**config.mk**
```make
export PLATFORM = asap7
export DESIGN_NAME = jk_seq_gen
export DESIGN_NICKNAME = d
export VERILOG_FILES = /design/src/rtl/jk_seq_pkg.sv /design/src/rtl/jk_seq_model.sv /design/src/rtl/jk_seq_gen.sv
export SDC_FILE = /design/constraint.sdc
export NUM_CORES = 1
export LEC_CHECK = 0
export BUFFER_PORTS_ARGS = -buffer_cell BUFx2_ASAP7_75t_R
export CAP_MARGIN = 20
export CORE_MARGIN = 0.75
export CORE_UTILIZATION = 55
export CORNER = TC
export CTS_CLUSTER_DIAMETER = 50
export DETAILED_ROUTE_END_ITERATION = 7
export PLACE_DENSITY_LB_ADDON = 0.05
export SLEW_MARGIN = 25
export SYNTH_ARGS = -nofsm -noshare
export SYNTH_HDL_FRONTEND = slang
export SYNTH_SLANG_ARGS = --single-unit
```
**constraint.sdc**
```tcl
# times in ps, capacitances in fF
create_clock -name clk -period 240 [get_ports clk]
set_input_delay 48 -clock clk [delete_from_list [all_inputs] [get_ports clk]]
set_output_delay 48 -clock clk [all_outputs]
set_load 2 [all_outputs]
```
**src/rtl/jk_seq_pkg.sv**
```systemverilog
// jk_seq_pkg: shared types and constants for the JK stimulus sequencer.
package jk_seq_pkg;

   // Width of the hold field stored in each step-table entry.
   localparam int SEQ_HW = 8;

   typedef enum logic [1:0] {
      IDLE = 2'd0,
      RUN  = 2'd1,
      DONE = 2'd2
   } state_e;

   // JK codes as seen by the downstream flop, {J,K}.
   localparam logic [1:0] JK_HOLD = 2'b00;
   localparam logic [1:0] JK_RST  = 2'b01;
   localparam logic [1:0] JK_SET  = 2'b10;
   localparam logic [1:0] JK_TGL  = 2'b11;

   typedef struct packed {
      logic [1:0]        jk;
      logic [SEQ_HW-1:0] hold;
   } step_t;

endpackage

```
**src/rtl/jk_seq_model.sv**
```systemverilog
// jk_seq_model: reference model of the downstream JK flop. Tracks the expected
// q (qm) from the applied JK code and raises a sticky mismatch flag when the
// observed q disagrees. The model only becomes trusted after the first
// explicit set or reset, because the real flop powers up unknown.
import jk_seq_pkg::*;

module jk_seq_model (
   input  logic       clk_i,
   input  logic       rst_i,
   input  logic       clr_i,
   input  logic [1:0] jk_i,
   input  logic       q_obs_i,
   output logic       mismatch_o
);

   logic qm_q, qm_d;
   logic mv_q, mv_d;
   logic mis_q, mis_d;

   // Next model state: JK truth table, validity tracking and sticky compare.
   always_comb begin
      qm_d  = qm_q;
      mv_d  = mv_q | (jk_i == JK_RST) | (jk_i == JK_SET);
      mis_d = mis_q | (mv_q & (q_obs_i != qm_q));
      case (jk_i)
         JK_RST:  qm_d = 1'b0;
         JK_SET:  qm_d = 1'b1;
         JK_TGL:  qm_d = ~qm_q;
         default: qm_d = qm_q;
      endcase
      if (clr_i) begin
         mv_d  = 1'b0;
         mis_d = 1'b0;
      end
   end

   // Model registers.
   always_ff @(posedge clk_i or posedge rst_i) begin
      if (rst_i) begin
         qm_q  <= 1'b0;
         mv_q  <= 1'b0;
         mis_q <= 1'b0;
      end else begin
         qm_q  <= qm_d;
         mv_q  <= mv_d;
         mis_q <= mis_d;
      end
   end

   assign mismatch_o = mis_q;

endmodule

```
**src/rtl/jk_seq_gen.sv**
```systemverilog
// jk_seq_gen: programmable JK stimulus sequencer feeding a JK flop.
// Plays steps 0..last of a small (jk, hold) table, each lasting hold+1 cycles,
// once or looped, with start/busy/done handshake and abort.
// Optional q checker enabled by defining JK_SEQ_QCHK_EN.
import jk_seq_pkg::*;

module jk_seq_gen #(
   parameter int NSTEPS = 4,
   parameter int AW     = 2,
   parameter int HW     = 8
) (
   input  logic          clk,
   input  logic          rst,
   input  logic          cfg_we,
   input  logic [AW-1:0] cfg_addr,
   input  logic [1:0]    cfg_jk,
   input  logic [HW-1:0] cfg_hold,
   input  logic [AW-1:0] cfg_last,
   input  logic          loop,
   input  logic          start,
   input  logic          abort,
   input  logic          q_obs,
   output logic [1:0]    JK,
   output logic          busy,
   output logic          done,
   output logic [AW-1:0] step_idx,
   output logic          mismatch
);

   state_e        state_q, state_d;
   logic [AW-1:0] step_q, step_d, step_nx;
   logic [HW-1:0] cnt_q, cnt_d;
   logic [1:0]    jk_q, jk_d;
   logic          busy_q, busy_d;
   logic          done_q, done_d;
   logic [AW-1:0] last_q, last_d;
   logic          loop_q, loop_d;
   logic          start_acc;
   step_t         tbl_q [NSTEPS];

   // Next-state and registered-output logic of the sequencer FSM.
   always_comb begin
      state_d   = state_q;
      step_d    = step_q;
      cnt_d     = cnt_q;
      jk_d      = jk_q;
      busy_d    = 1'b0;
      done_d    = 1'b0;
      last_d    = last_q;
      loop_d    = loop_q;
      start_acc = 1'b0;
      step_nx   = step_q + AW'(1);
      case (state_q)
         IDLE: begin
            jk_d = JK_HOLD;
            if (start && !abort) begin
               start_acc = 1'b1;
               last_d    = cfg_last;
               loop_d    = loop;
               state_d   = RUN;
               step_d    = '0;
               jk_d      = tbl_q[0].jk;
               cnt_d     = HW'(tbl_q[0].hold);
               busy_d    = 1'b1;
            end
         end
         RUN: begin
            if (abort) begin
               state_d = IDLE;
               jk_d    = JK_HOLD;
               step_d  = '0;
               cnt_d   = '0;
            end else if (cnt_q != '0) begin
               cnt_d  = cnt_q - HW'(1);
               busy_d = 1'b1;
            end else if (step_q != last_q) begin
               step_d = step_nx;
               jk_d   = tbl_q[step_nx].jk;
               cnt_d  = HW'(tbl_q[step_nx].hold);
               busy_d = 1'b1;
            end else if (loop_q) begin
               // Wrap straight back to entry 0 so the pattern has no gap.
               step_d = '0;
               jk_d   = tbl_q[0].jk;
               cnt_d  = HW'(tbl_q[0].hold);
               busy_d = 1'b1;
            end else begin
               state_d = DONE;
               jk_d    = JK_HOLD;
               done_d  = 1'b1;
            end
         end
         DONE: begin
            jk_d    = JK_HOLD;
            state_d = IDLE;
         end
         default: begin
            jk_d    = JK_HOLD;
            state_d = IDLE;
         end
      endcase
   end

   // Sequencer state and output registers.
   always_ff @(posedge clk or posedge rst) begin
      if (rst) begin
         state_q <= IDLE;
         step_q  <= '0;
         cnt_q   <= '0;
         jk_q    <= JK_HOLD;
         busy_q  <= 1'b0;
         done_q  <= 1'b0;
         last_q  <= '0;
         loop_q  <= 1'b0;
      end else begin
         state_q <= state_d;
         step_q  <= step_d;
         cnt_q   <= cnt_d;
         jk_q    <= jk_d;
         busy_q  <= busy_d;
         done_q  <= done_d;
         last_q  <= last_d;
         loop_q  <= loop_d;
      end
   end

   // Step table; frozen while a sequence is running so playback is stable.
   always_ff @(posedge clk or posedge rst) begin
      if (rst) begin
         for (int i = 0; i < NSTEPS; i++) tbl_q[i] <= '0;
      end else if (cfg_we && state_q != RUN) begin
         tbl_q[cfg_addr] <= {cfg_jk, SEQ_HW'(cfg_hold)};
      end
   end

   assign JK       = jk_q;
   assign busy     = busy_q;
   assign done     = done_q;
   assign step_idx = step_q;

`ifdef JK_SEQ_QCHK_EN
   jk_seq_model u_model (
      .clk_i      (clk),
      .rst_i      (rst),
      .clr_i      (start_acc),
      .jk_i       (jk_q),
      .q_obs_i    (q_obs),
      .mismatch_o (mismatch)
   );
`else
   logic unused_chk;
   assign unused_chk = ^{q_obs, start_acc};
   assign mismatch   = 1'b0;
`endif

endmodule
```
==> run_results.csv, run 1 <==
group,metric,value,unit
grt,grt_use_total,0.116,
grt,grt_max_degree,60,
yosys,async_flop_share,1.00,
die,die_w,11.0,um
setup_path,cp_cell_sequence,"BUFx3 -> XNOR2x1 -> AND2x4 -> AND4x2 -> BUFx6f -> OR4x1 -> OA22x2",
die,fp.dieH,11.0,um
yosys,netlist_top_cells_area,"DFFASRHQNx1 (45%), OA21x2 (11%), NAND2x1 (11%)",
yosys,yosysSeqAreaShare,0.450,
clock_network,clock_sinks,59,
grt,overflow,0,
timing,finalHoldViolCount,0,
detailed_routing,wl_m4,99,um
pwr,p_sw,507,uW
setup_path,ff2ff_setup_slack,-36,ps
timing,setup_viol,56,
die,dieArea,121,sq um
pwr,p_sw_frac,0.339,
timing,fmax,3620,MHz
final_layout,syn_to_final_growth,31.6,%
run_status,outcome,"complete, but fails checks",
yosys,synth_ff_type,"DFFASRHQNx1",
yosys,synth_top_area_cell,"DFFASRHQNx1",
pwr,seqPwrFrac,0.393,
die,initial_utilization,0.573,
flow_run,cap_violations,0,
final_layout,nFillCells,436,
setup_path,critPathSlowestCell,"DFFASRHQNx1",
detailed_routing,wl_per_cell,1.91,um
setup_path,start_kind,"flop",
place,io_buffers,25,
detailed_routing,dr.pass1.iters,4,
yosys,synth_cells,354,
place,gp_congestion,0.597,
setup_path,cp_max_fo,5,
timing,post-route-worst-setup-slack,-36.5,ps
yosys,ys_warn_count,1,
clock_network,cts_max_level,3,
run_status,violations,"setup timing",
die,row_count,34,
setup_path,end_kind,"flop",
clock_network,root_buffer,"BUFx2",
setup_path,critPathRequiredTime,285,ps
detailed_routing,ant_nets,0,
place,dpl_worst_slack,-17.0,ps
final_layout,layout-drive-gt1-share,0.511,
min_path,holdCritPathClass,"input port to asynchronous set/reset pin",
yosys,synth.most_common_cell,"NAND2x1",
detailed_routing,num_vias,3826,
pwr,comb_power_share,0.463,
yosys,netlist_area,49.7,sq um
detailed_routing,wl_m2,383,um
yosys,ys_types,37,
final_layout,num-nets-final,515,
timing,clock_skew,5.86,ps
place,place_area,58.8,sq um
timing,hold_ws,6.34,ps
place,dp_hpwl,670,um
clock_network,cts_tree,"built",
timing,period_share,1.15,
yosys,synth_commonest_cells,"NAND2x1 (60), DFFASRHQNx1 (59), OA21x2 (55)",
setup_path,path_buf_inv,2,
setup_path,critical_path_class,"flop to flop",
die,ioPinCount,28,
final_layout,fin_area,65.4,sq um
setup_path,slowest_delay,73,ps
timing,slew_violations,0,
clock_network,clkTransAtPathRegs,30,ps
timing,rsz0062_at_grt,"true",
clock_network,insertion_delay,62,ps
detailed_routing,dr_wl_m3,573,um
clock_network,clk_path_buf_depth,2,
final_layout,antennaDiodeCount,0,
yosys,avgSynthCellArea,0.140,sq um
setup_path,path_delay_family,"simple AND/OR/NAND/NOR gates",
detailed_routing,route.detailed.drc,0,
grt,grt_pass1_vias,3624,
timing,max_slew.worst_pin.slew,125,ps
setup_path,cp.arrival,322,ps
pwr,powerDensity,22900,mW/mm^2
pwr,clockPowerShare,0.144,
die,coreArea,86.8,sq um
clock_network,cts_made_buffers,9,
pwr,p_leak,0.0541,uW
detailed_routing,viasPerCell,6.75,
detailed_routing,drtIter0Drc,156,
detailed_routing,wl,1.08,mm
yosys,synth.ff_latch_count,59,
yosys,yosysTopAreaCellShare,0.450,
timing,setup_tns,-824,ps
pwr,peakVddDrop,6.47,mV
grt,grt_pass1_wl,1.79,mm
timing,finalCriticalPeriod,276,ps
pwr,intPower,989,uW
timing,slew_headroom,0.610,
[state kept, by name (all words and copies together), names as in the netlist, 2 cells and up]
name      count
tbl_q        40
cnt_q         8
JK            2
last_q        2
state_q       2
step_idx      2
[routing by layer]
| layer | up-vias | global-route usage | share of wire |
|---|---|---|---|
| M1 | 1427 | - | - |
| M2 | 2119 | 0.270 | 0.35 |
| M3 | 244 | 0.238 | 0.53 |
| M4 | 36 | 0.0248 | 0.091 |
| M5 | 0 | 0.0340 | 0.025 |
| M6 | 0 | 0 | 0 |
| M7 | - | 0 | 0 |
[worst register-to-register path: cells and delay by family, from the launching register on]
kind	cells	stage delay, ps
AND/OR/NAND/NOR	3	88
flip-flops	1	73
buffers and inverters	2	49
XOR/XNOR	1	27
AO/OA/AOI/OAI	1	22
[power groups by stage]
stage	clock (uW)	sequential [uW]	combinational, uW
3_3_place_gp	0	570	625
4_1_cts	215	569	660
5_1_grt	228	595	723
6_report	216	587	693
2_1_floorplan	0	575	489
3_5_place_dp	0	570	634
[repair_timing]
item                                    CTS  global route
resized for setup                        36            29
hold endpoints to repair                  0             2
cloned                                    9             0
endpoints found under the setup margin   53            56
setup buffers                            10             3
pin swaps                                11            14
hold buffers                              0             2
[path summary, 6_finish.rpt]
path,startpoint,endpoint,depth (start not counted)
setup / recovery,step_idx[0],cnt_q[1],7
hold / removal,rst,JK[1],3
setup reg to reg,step_idx[0],cnt_q[1],7
hold reg to reg,tbl_q[16],tbl_q[16],2
max in group asynchronous,rst,tbl_q[1],3
min in group clk,cfg_jk[0],tbl_q[38],2
[area by class of cell]
| type | instances | area [sq um] | area share |
|---|---|---|---|
| Multi-Input combinational cell | 230 | 25.7 | 0.393 |
| Tie cell | 60 | 2.62 | 0.0401 |
| Tap cell | 68 | 1.98 | 0.0303 |
| Inverter | 42 | 1.95 | 0.0299 |
| Clock buffer | 16 | 1.63 | 0.0250 |
| Timing Repair Buffer | 92 | 9.16 | 0.140 |
| Sequential cell | 59 | 22.4 | 0.342 |
[metrics by stage]
| step | utilization | std cells | total power (uW) |
|---|---|---|---|
| 2_1_floorplan | - | 412 | 1060 |
| 3_3_place_gp | 0.678 | 527 | 1190 |
| 3_5_place_dp | 0.678 | 527 | 1200 |
| 4_1_cts | 0.732 | 562 | 1440 |
| 5_1_grt | 0.754 | 567 | 1550 |
| 6_report | 0.754 | 567 | 1500 |
[logic make-up (layout without fill, tap and decap cells)]
logic type             count (synthesis)  count (layout)  synth area share
AND/OR/NAND/NOR                      123             123             0.229
AO/OA/AOI/OAI                        103             103             0.233
buffers and inverters                 63             150            0.0727
flip-flops                            59              59             0.450
XOR/XNOR                               4               4            0.0132
other                                  2              60           0.00176
[placed cells by master, fill, tap and decap left out, types with 4 or more instances in the layout]
cell         netlist  final
AND2x2             9      8
AND3x1             9      8
AND4x2             4      5
AO21x1             6      6
AO32x1             4      4
AOI21x1            5      5
BUFx2             16     40
BUFx3              2     39
BUFx6f             2     24
DFFASRHQNx1       59     59
INVx1             40     38
NAND2x1           60     26
NAND2x2            0     34
NOR2x1             6      6
OA211x2           17     17
OA21x2            55     55
OA22x2             5      5
OR3x1             14     14
OR4x1             10     10
TIEHIx1            1     59
No activity file was read; power rests on OpenSTA's default activity.
==> run 2, diff against run 1 <==
--- a/config.mk
+++ b/config.mk
@@ -7,8 +7,10 @@
 export LEC_CHECK = 0
 export BUFFER_PORTS_ARGS = -buffer_cell BUFx2_ASAP7_75t_R
 export CAP_MARGIN = 20
+export CELL_PAD_IN_SITES_DETAIL_PLACEMENT = 1
+export CELL_PAD_IN_SITES_GLOBAL_PLACEMENT = 1
 export CORE_MARGIN = 0.75
-export CORE_UTILIZATION = 55
+export CORE_UTILIZATION = 53
 export CORNER = TC
 export CTS_CLUSTER_DIAMETER = 50
 export DETAILED_ROUTE_END_ITERATION = 7
==> constraint.sdc (replaced) <==
# times in ps, capacitances in fF
create_clock -name clk -period 340 [get_ports clk]
set_input_delay 68 -clock clk [delete_from_list [all_inputs] [get_ports clk]]
set_output_delay 68 -clock clk [all_outputs]
set_load 2 [all_outputs]
==> run_results.csv, run 2 (same netlist as run 1, synthesis figures left out) <==
group,metric,value,unit
run_status,outcome,"finished clean",
clock_network,root_buffer,"BUFx2",
die,fp.dieH,11.2,um
clock_network,insertion_delay,63,ps
final_layout,multi_input_area,23.6,sq um
timing,finalCriticalPeriod,328,ps
clock_network,clk_path_buf_depth,2,
final_layout,layout-drive-gt1-share,0.364,
detailed_routing,wl_m4,80,um
die,initial_utilization,0.544,
place,dp_hpwl,696,um
detailed_routing,wl_per_cell,1.92,um
min_path,whs_endpoint,"last_q[0]",
die,die_w,11.2,um
clock_network,cts_made_buffers,9,
setup_path,cp.arrival,260,ps
detailed_routing,ant_nets,0,
final_layout,largest-register,"tbl_q",
grt,grt_use_total,0.102,
timing,finalHoldViolCount,0,
setup_path,rr_worst_depth,5,
grt,overflow,0,
min_path,holdCritPathClass,"input port to flop",
final_layout,nFillCells,678,
grt,grt_pass1_wl,1.63,mm
final_layout,final_cell_mix,"NAND2x1 (60), DFFASRHQNx1 (59), TIEHIx1 (59)",
pwr,powerDensity,16500,mW/mm^2
setup_path,ff2ff_setup_slack,31,ps
timing,rsz0062_at_grt,"false",
detailed_routing,wl_m2,375,um
die,dieArea,125,sq um
final_layout,layout_commonest_cell,"NAND2x1",
clock_network,cts_tree,"built",
timing,slew_violations,0,
timing,slew_headroom,0.610,
place,io_buffers,25,
place,gp_congestion,0.545,
grt,gr-usage-m3,0.208,
timing,hold_ws,20.8,ps
min_path,hold_start,"cfg_last[0]",
setup_path,timing.rr.end,"cnt_q[7]",
clock_network,clock_sinks,59,
setup_path,rr_startpoint,"cnt_q[5]",
detailed_routing,num_vias,3491,
timing,max_slew.worst_pin.slew,125,ps
detailed_routing,drtIter0Drc,97,
pwr,peakVddDrop,4.33,mV
clock_network,cts_max_level,3,
detailed_routing,wl,981,um
flow_run,cap_violations,0,
timing,fmax,3050,MHz
die,coreArea,91.3,sq um
timing,setup_viol,0,
min_path,whs_path_depth,2,
grt,grt-busiest-layer,"M2",
die,row_count,35,
final_layout,syn_to_final_growth,14.3,%
grt,grt_max_degree,60,
die,ioPinCount,28,
detailed_routing,viasPerCell,6.82,
clock_network,clkTransAtPathRegs,34,ps
timing,period_share,0.964,
detailed_routing,dr_wl_m3,501,um
setup_path,critical_path_class,"flop to output pin",
final_layout,antennaDiodeCount,0,
grt,use_m2,0.241,
grt,grt_pass1_vias,3378,
final_layout,largest_reg_flops,40,
grt,grt_use_m4,0.0202,
detailed_routing,route.detailed.drc,0,
final_layout,num-nets-final,458,
final_layout,top_regs,"tbl_q: 40 flops, cnt_q: 8 flops",
timing,clock_skew,6.01,ps
setup_path,end_kind,"output pin",
detailed_routing,dr.pass1.iters,4,
pwr,p_leak,0.0381,uW
setup_path,cp_max_fo,35,
setup_path,start_kind,"flop",
timing,setup_tns,0,ps
setup_path,critPathRequiredTime,272,ps
final_layout,seqCellArea,22.4,sq um
## run 2: layout make-up
type                    count  share of cell area
flip-flops and latches     59               0.394
well taps                  70              0.0359
tie cells                  60              0.0462
clock inverters             5             0.00744
multi-input cells         230               0.416
inverters                  42              0.0331
repair buffers             35              0.0490
clock buffers              11              0.0182
## run 2: through the flow
stage / instances / total power (uW) / area [sq um] / setup slack [ps] / util
4_1_cts: 512 / 935 / 56.8 / 3.54 / 0.622
2_1_floorplan: 412 / 747 / 52.3 / 64.5 / -
6_report: 512 / 935 / 56.8 / 12.4 / 0.622
5_1_grt: 512 / 970 / 56.8 / 0.910 / 0.622
3_5_place_dp: 496 / 802 / 55.3 / 40.8 / 0.606
3_3_place_gp: 496 / 791 / 55.3 / 42.8 / 0.606
## run 2: repair_timing
item / CTS / global route
endpoints found under the setup margin: 0 / 1
hold endpoints to repair: 0 / 0
setup buffers: 0 / 0
hold buffers: 0 / 0
resized for setup: 0 / 2
## run 2: how the worst max path moves through the flow
stage	start	endpoint	slack [ps]	cells after the start
final	step_idx[0]	step_idx[0]	12	3
after floorplan	cnt_q[0]	cnt_q[7]	65	7
after detailed placement	cnt_q[0]	cnt_q[7]	41	5
after CTS	step_idx[0]	step_idx[0]	4	3
after global routing	step_idx[0]	step_idx[0]	0.9	3
after global placement	cnt_q[0]	cnt_q[7]	43	5
## run 2: power breakdown
group | total [uW] | switching, uW | leakage, uW | internal, uW
Sequential | 404 | 77.3 | 0.0109 | 327
Combinational | 393 | 169 | 0.0255 | 223
Clock | 139 | 83.1 | 0.00165 | 55.5
Total | 935 | 330 | 0.0381 | 606
## run 2: routing by layer
| layer | vias up | part of all wire |
|---|---|---|
| M7 | - | 0 |
| M4 | 28 | 0.082 |
| M2 | 1963 | 0.38 |
| M5 | 0 | 0.023 |
| M3 | 187 | 0.51 |
| M1 | 1313 | - |
| M6 | 0 | 0 |
## run 2: critical path: stages (launching register included)
cell	delay (ps)
DFFASRHQNx1	73
BUFx4f	49
INVx2	34
BUFx2	32
==> run 3, diff against run 2 <==
--- a/config.mk
+++ b/config.mk
@@ -10,7 +10,7 @@
 export CELL_PAD_IN_SITES_DETAIL_PLACEMENT = 1
 export CELL_PAD_IN_SITES_GLOBAL_PLACEMENT = 1
 export CORE_MARGIN = 0.75
-export CORE_UTILIZATION = 53
+export CORE_UTILIZATION = 30
 export CORNER = TC
 export CTS_CLUSTER_DIAMETER = 50
 export DETAILED_ROUTE_END_ITERATION = 7
==> run_results.csv, run 3 (same netlist as run 1, synthesis figures left out) <==
group,metric,value,unit
setup_path,critPathRequiredTime,272,ps
setup_path,start_kind,"flop",
die,dieArea,207,sq um
detailed_routing,route.detailed.drc,0,
pwr,p_sw,324,uW
timing,slew_violations,0,
final_layout,top_regs,"tbl_q: 40 flops, cnt_q: 8 flops",
pwr,intPower,655,uW
timing,max_slew.worst_pin.slew,110,ps
final_layout,layout-drive-gt1-share,0.370,
timing,rsz0062_at_grt,"false",
die,ioPinCount,28,
detailed_routing,wl,1.14,mm
final_layout,largest_reg_flops,40,
final_layout,fin_util,0.357,
die,initial_utilization,0.305,
place,io_buffers,25,
detailed_routing,num_vias,3424,
final_layout,layout_commonest_cell,"NAND2x1",
die,fp.dieH,14.4,um
clock_network,clock_sinks,59,
run_status,outcome,"finished clean",
grt,grt_max_degree,39,
place,place_area,56.4,sq um
detailed_routing,viasPerCell,6.34,
pwr,p_sw_frac,0.331,
clock_network,clk_path_buf_depth,2,
grt,grt_pass1_wl,1.79,mm
clock_network,cts_made_buffers,9,
timing,hold_ws,23.0,ps
final_layout,num-nets-final,462,
detailed_routing,dr.pass1.iters,3,
place,dp_hpwl,783,um
setup_path,end_kind,"output pin",
timing,finalCriticalPeriod,320,ps
clock_network,cts_tree,"built",
setup_path,critical_path_class,"flop to output pin",
detailed_routing,drtIter0Drc,58,
pwr,seqPwrFrac,0.411,
grt,grt_pass1_vias,3383,
clock_network,root_buffer,"BUFx4",
place,dpl_worst_slack,29.5,ps
timing,slew_headroom,0.656,
timing,fmax,3120,MHz
final_layout,largest-register,"tbl_q",
final_layout,final_cell_mix,"NAND2x1 (60), DFFASRHQNx1 (59), TIEHIx1 (59)",
timing,setup_viol,0,
clock_network,cts_max_level,3,
clock_network,insertion_delay,62,ps
clock_network,clkTransAtPathRegs,21,ps
flow_run,cap_violations,0,
pwr,p_leak,0.0395,uW
pwr,clockPowerShare,0.179,
min_path,holdCritPathClass,"input port to asynchronous set/reset pin",
setup_path,cp_max_fo,35,
detailed_routing,ant_nets,0,
pwr,comb_power_share,0.410,
pwr,peakVddDrop,2.85,mV
place,gp_congestion,0.528,
die,row_count,47,
setup_path,cp.arrival,252,ps
final_layout,syn_to_final_growth,17.2,%
pwr,powerDensity,16800,mW/mm^2
die,die_w,14.4,um
detailed_routing,wl_per_cell,2.11,um
timing,post-route-worst-setup-slack,19.9,ps
timing,period_share,0.941,
final_layout,fin_area,58.3,sq um
die,coreArea,163,sq um
timing,setup_tns,0,ps
timing,clock_skew,3.66,ps
grt,overflow,0,
timing,finalHoldViolCount,0,
final_layout,antennaDiodeCount,0,
grt,grt_use_total,0.0706,
==> run 3: changes by cell type in the layout (fill, tap and decap cells not counted), sizes merged <==
cell,before,now
INV,47,42
BUF,46,55
==> run 3: worst paths after layout <==
kind / depth (start not counted) / slack [ps] / from / to
worst max-delay path: 3 / 20 / step_idx[0] / step_idx[0]
worst min-delay path: 2 / 23 / rst / done
worst max register to register: 5 / 28 / cnt_q[6] / cnt_q[7]
worst min register to register: 2 / 69 / tbl_q[27] / tbl_q[27]
max in group asynchronous: 3 / 225 / rst / tbl_q[30]
min in group clk: 2 / 27 / cfg_last[0] / last_q[0]
==> run 3: through the flow <==
stage,power (uW),cells
finish,978,540
floorplan,747,412
global route,1020,540
detailed placement,811,524
global placement,806,524
CTS,987,540
==> run 3: area by class of cell <==
class	instances	area, sq um
Multi-Input combinational cell	230	23.6
Tie cell	60	2.62
Clock buffer	16	1.90
Fill cell	972	105
Sequential cell	59	22.4
Inverter	42	1.88
Timing Repair Buffer	39	3.13
Tap cell	94	2.74
==> run 3: worst max-delay path, stage by stage (launching register included) <==
cell and delay, ps:
DFFASRHQNx1 69, BUFx4f 52, INVx2 33, BUFx2 32
==> run 3: what timing repair did <==
item | in CTS | in global routing
hold buffers | 0 | 0
setup endpoints to repair | 0 | 1
gates resized for setup | 0 | 2
setup buffers | 0 | 0
==> run 3: power by group through the flow <==
stage / logic, uW / clock network, uW / registers (uW)
2_1_floorplan: 341 / 0 / 406
3_3_place_gp: 398 / 0 / 409
3_5_place_dp: 402 / 0 / 409
4_1_cts: 404 / 180 / 403
5_1_grt: 425 / 188 / 409
6_report: 401 / 176 / 402
==> run 3: layer usage <==
| metal | vias up | wire [um] | global-route usage |
|---|---|---|---|
| M1 | 1322 | - | - |
| M2 | 1982 | 543 | 0.173 |
| M3 | 92 | 521 | 0.131 |
| M4 | 28 | 41 | 0.0157 |
| M5 | 0 | 32 | 0.0266 |
| M6 | 0 | 0 | 0 |
| M7 | - | 0 | 0 |
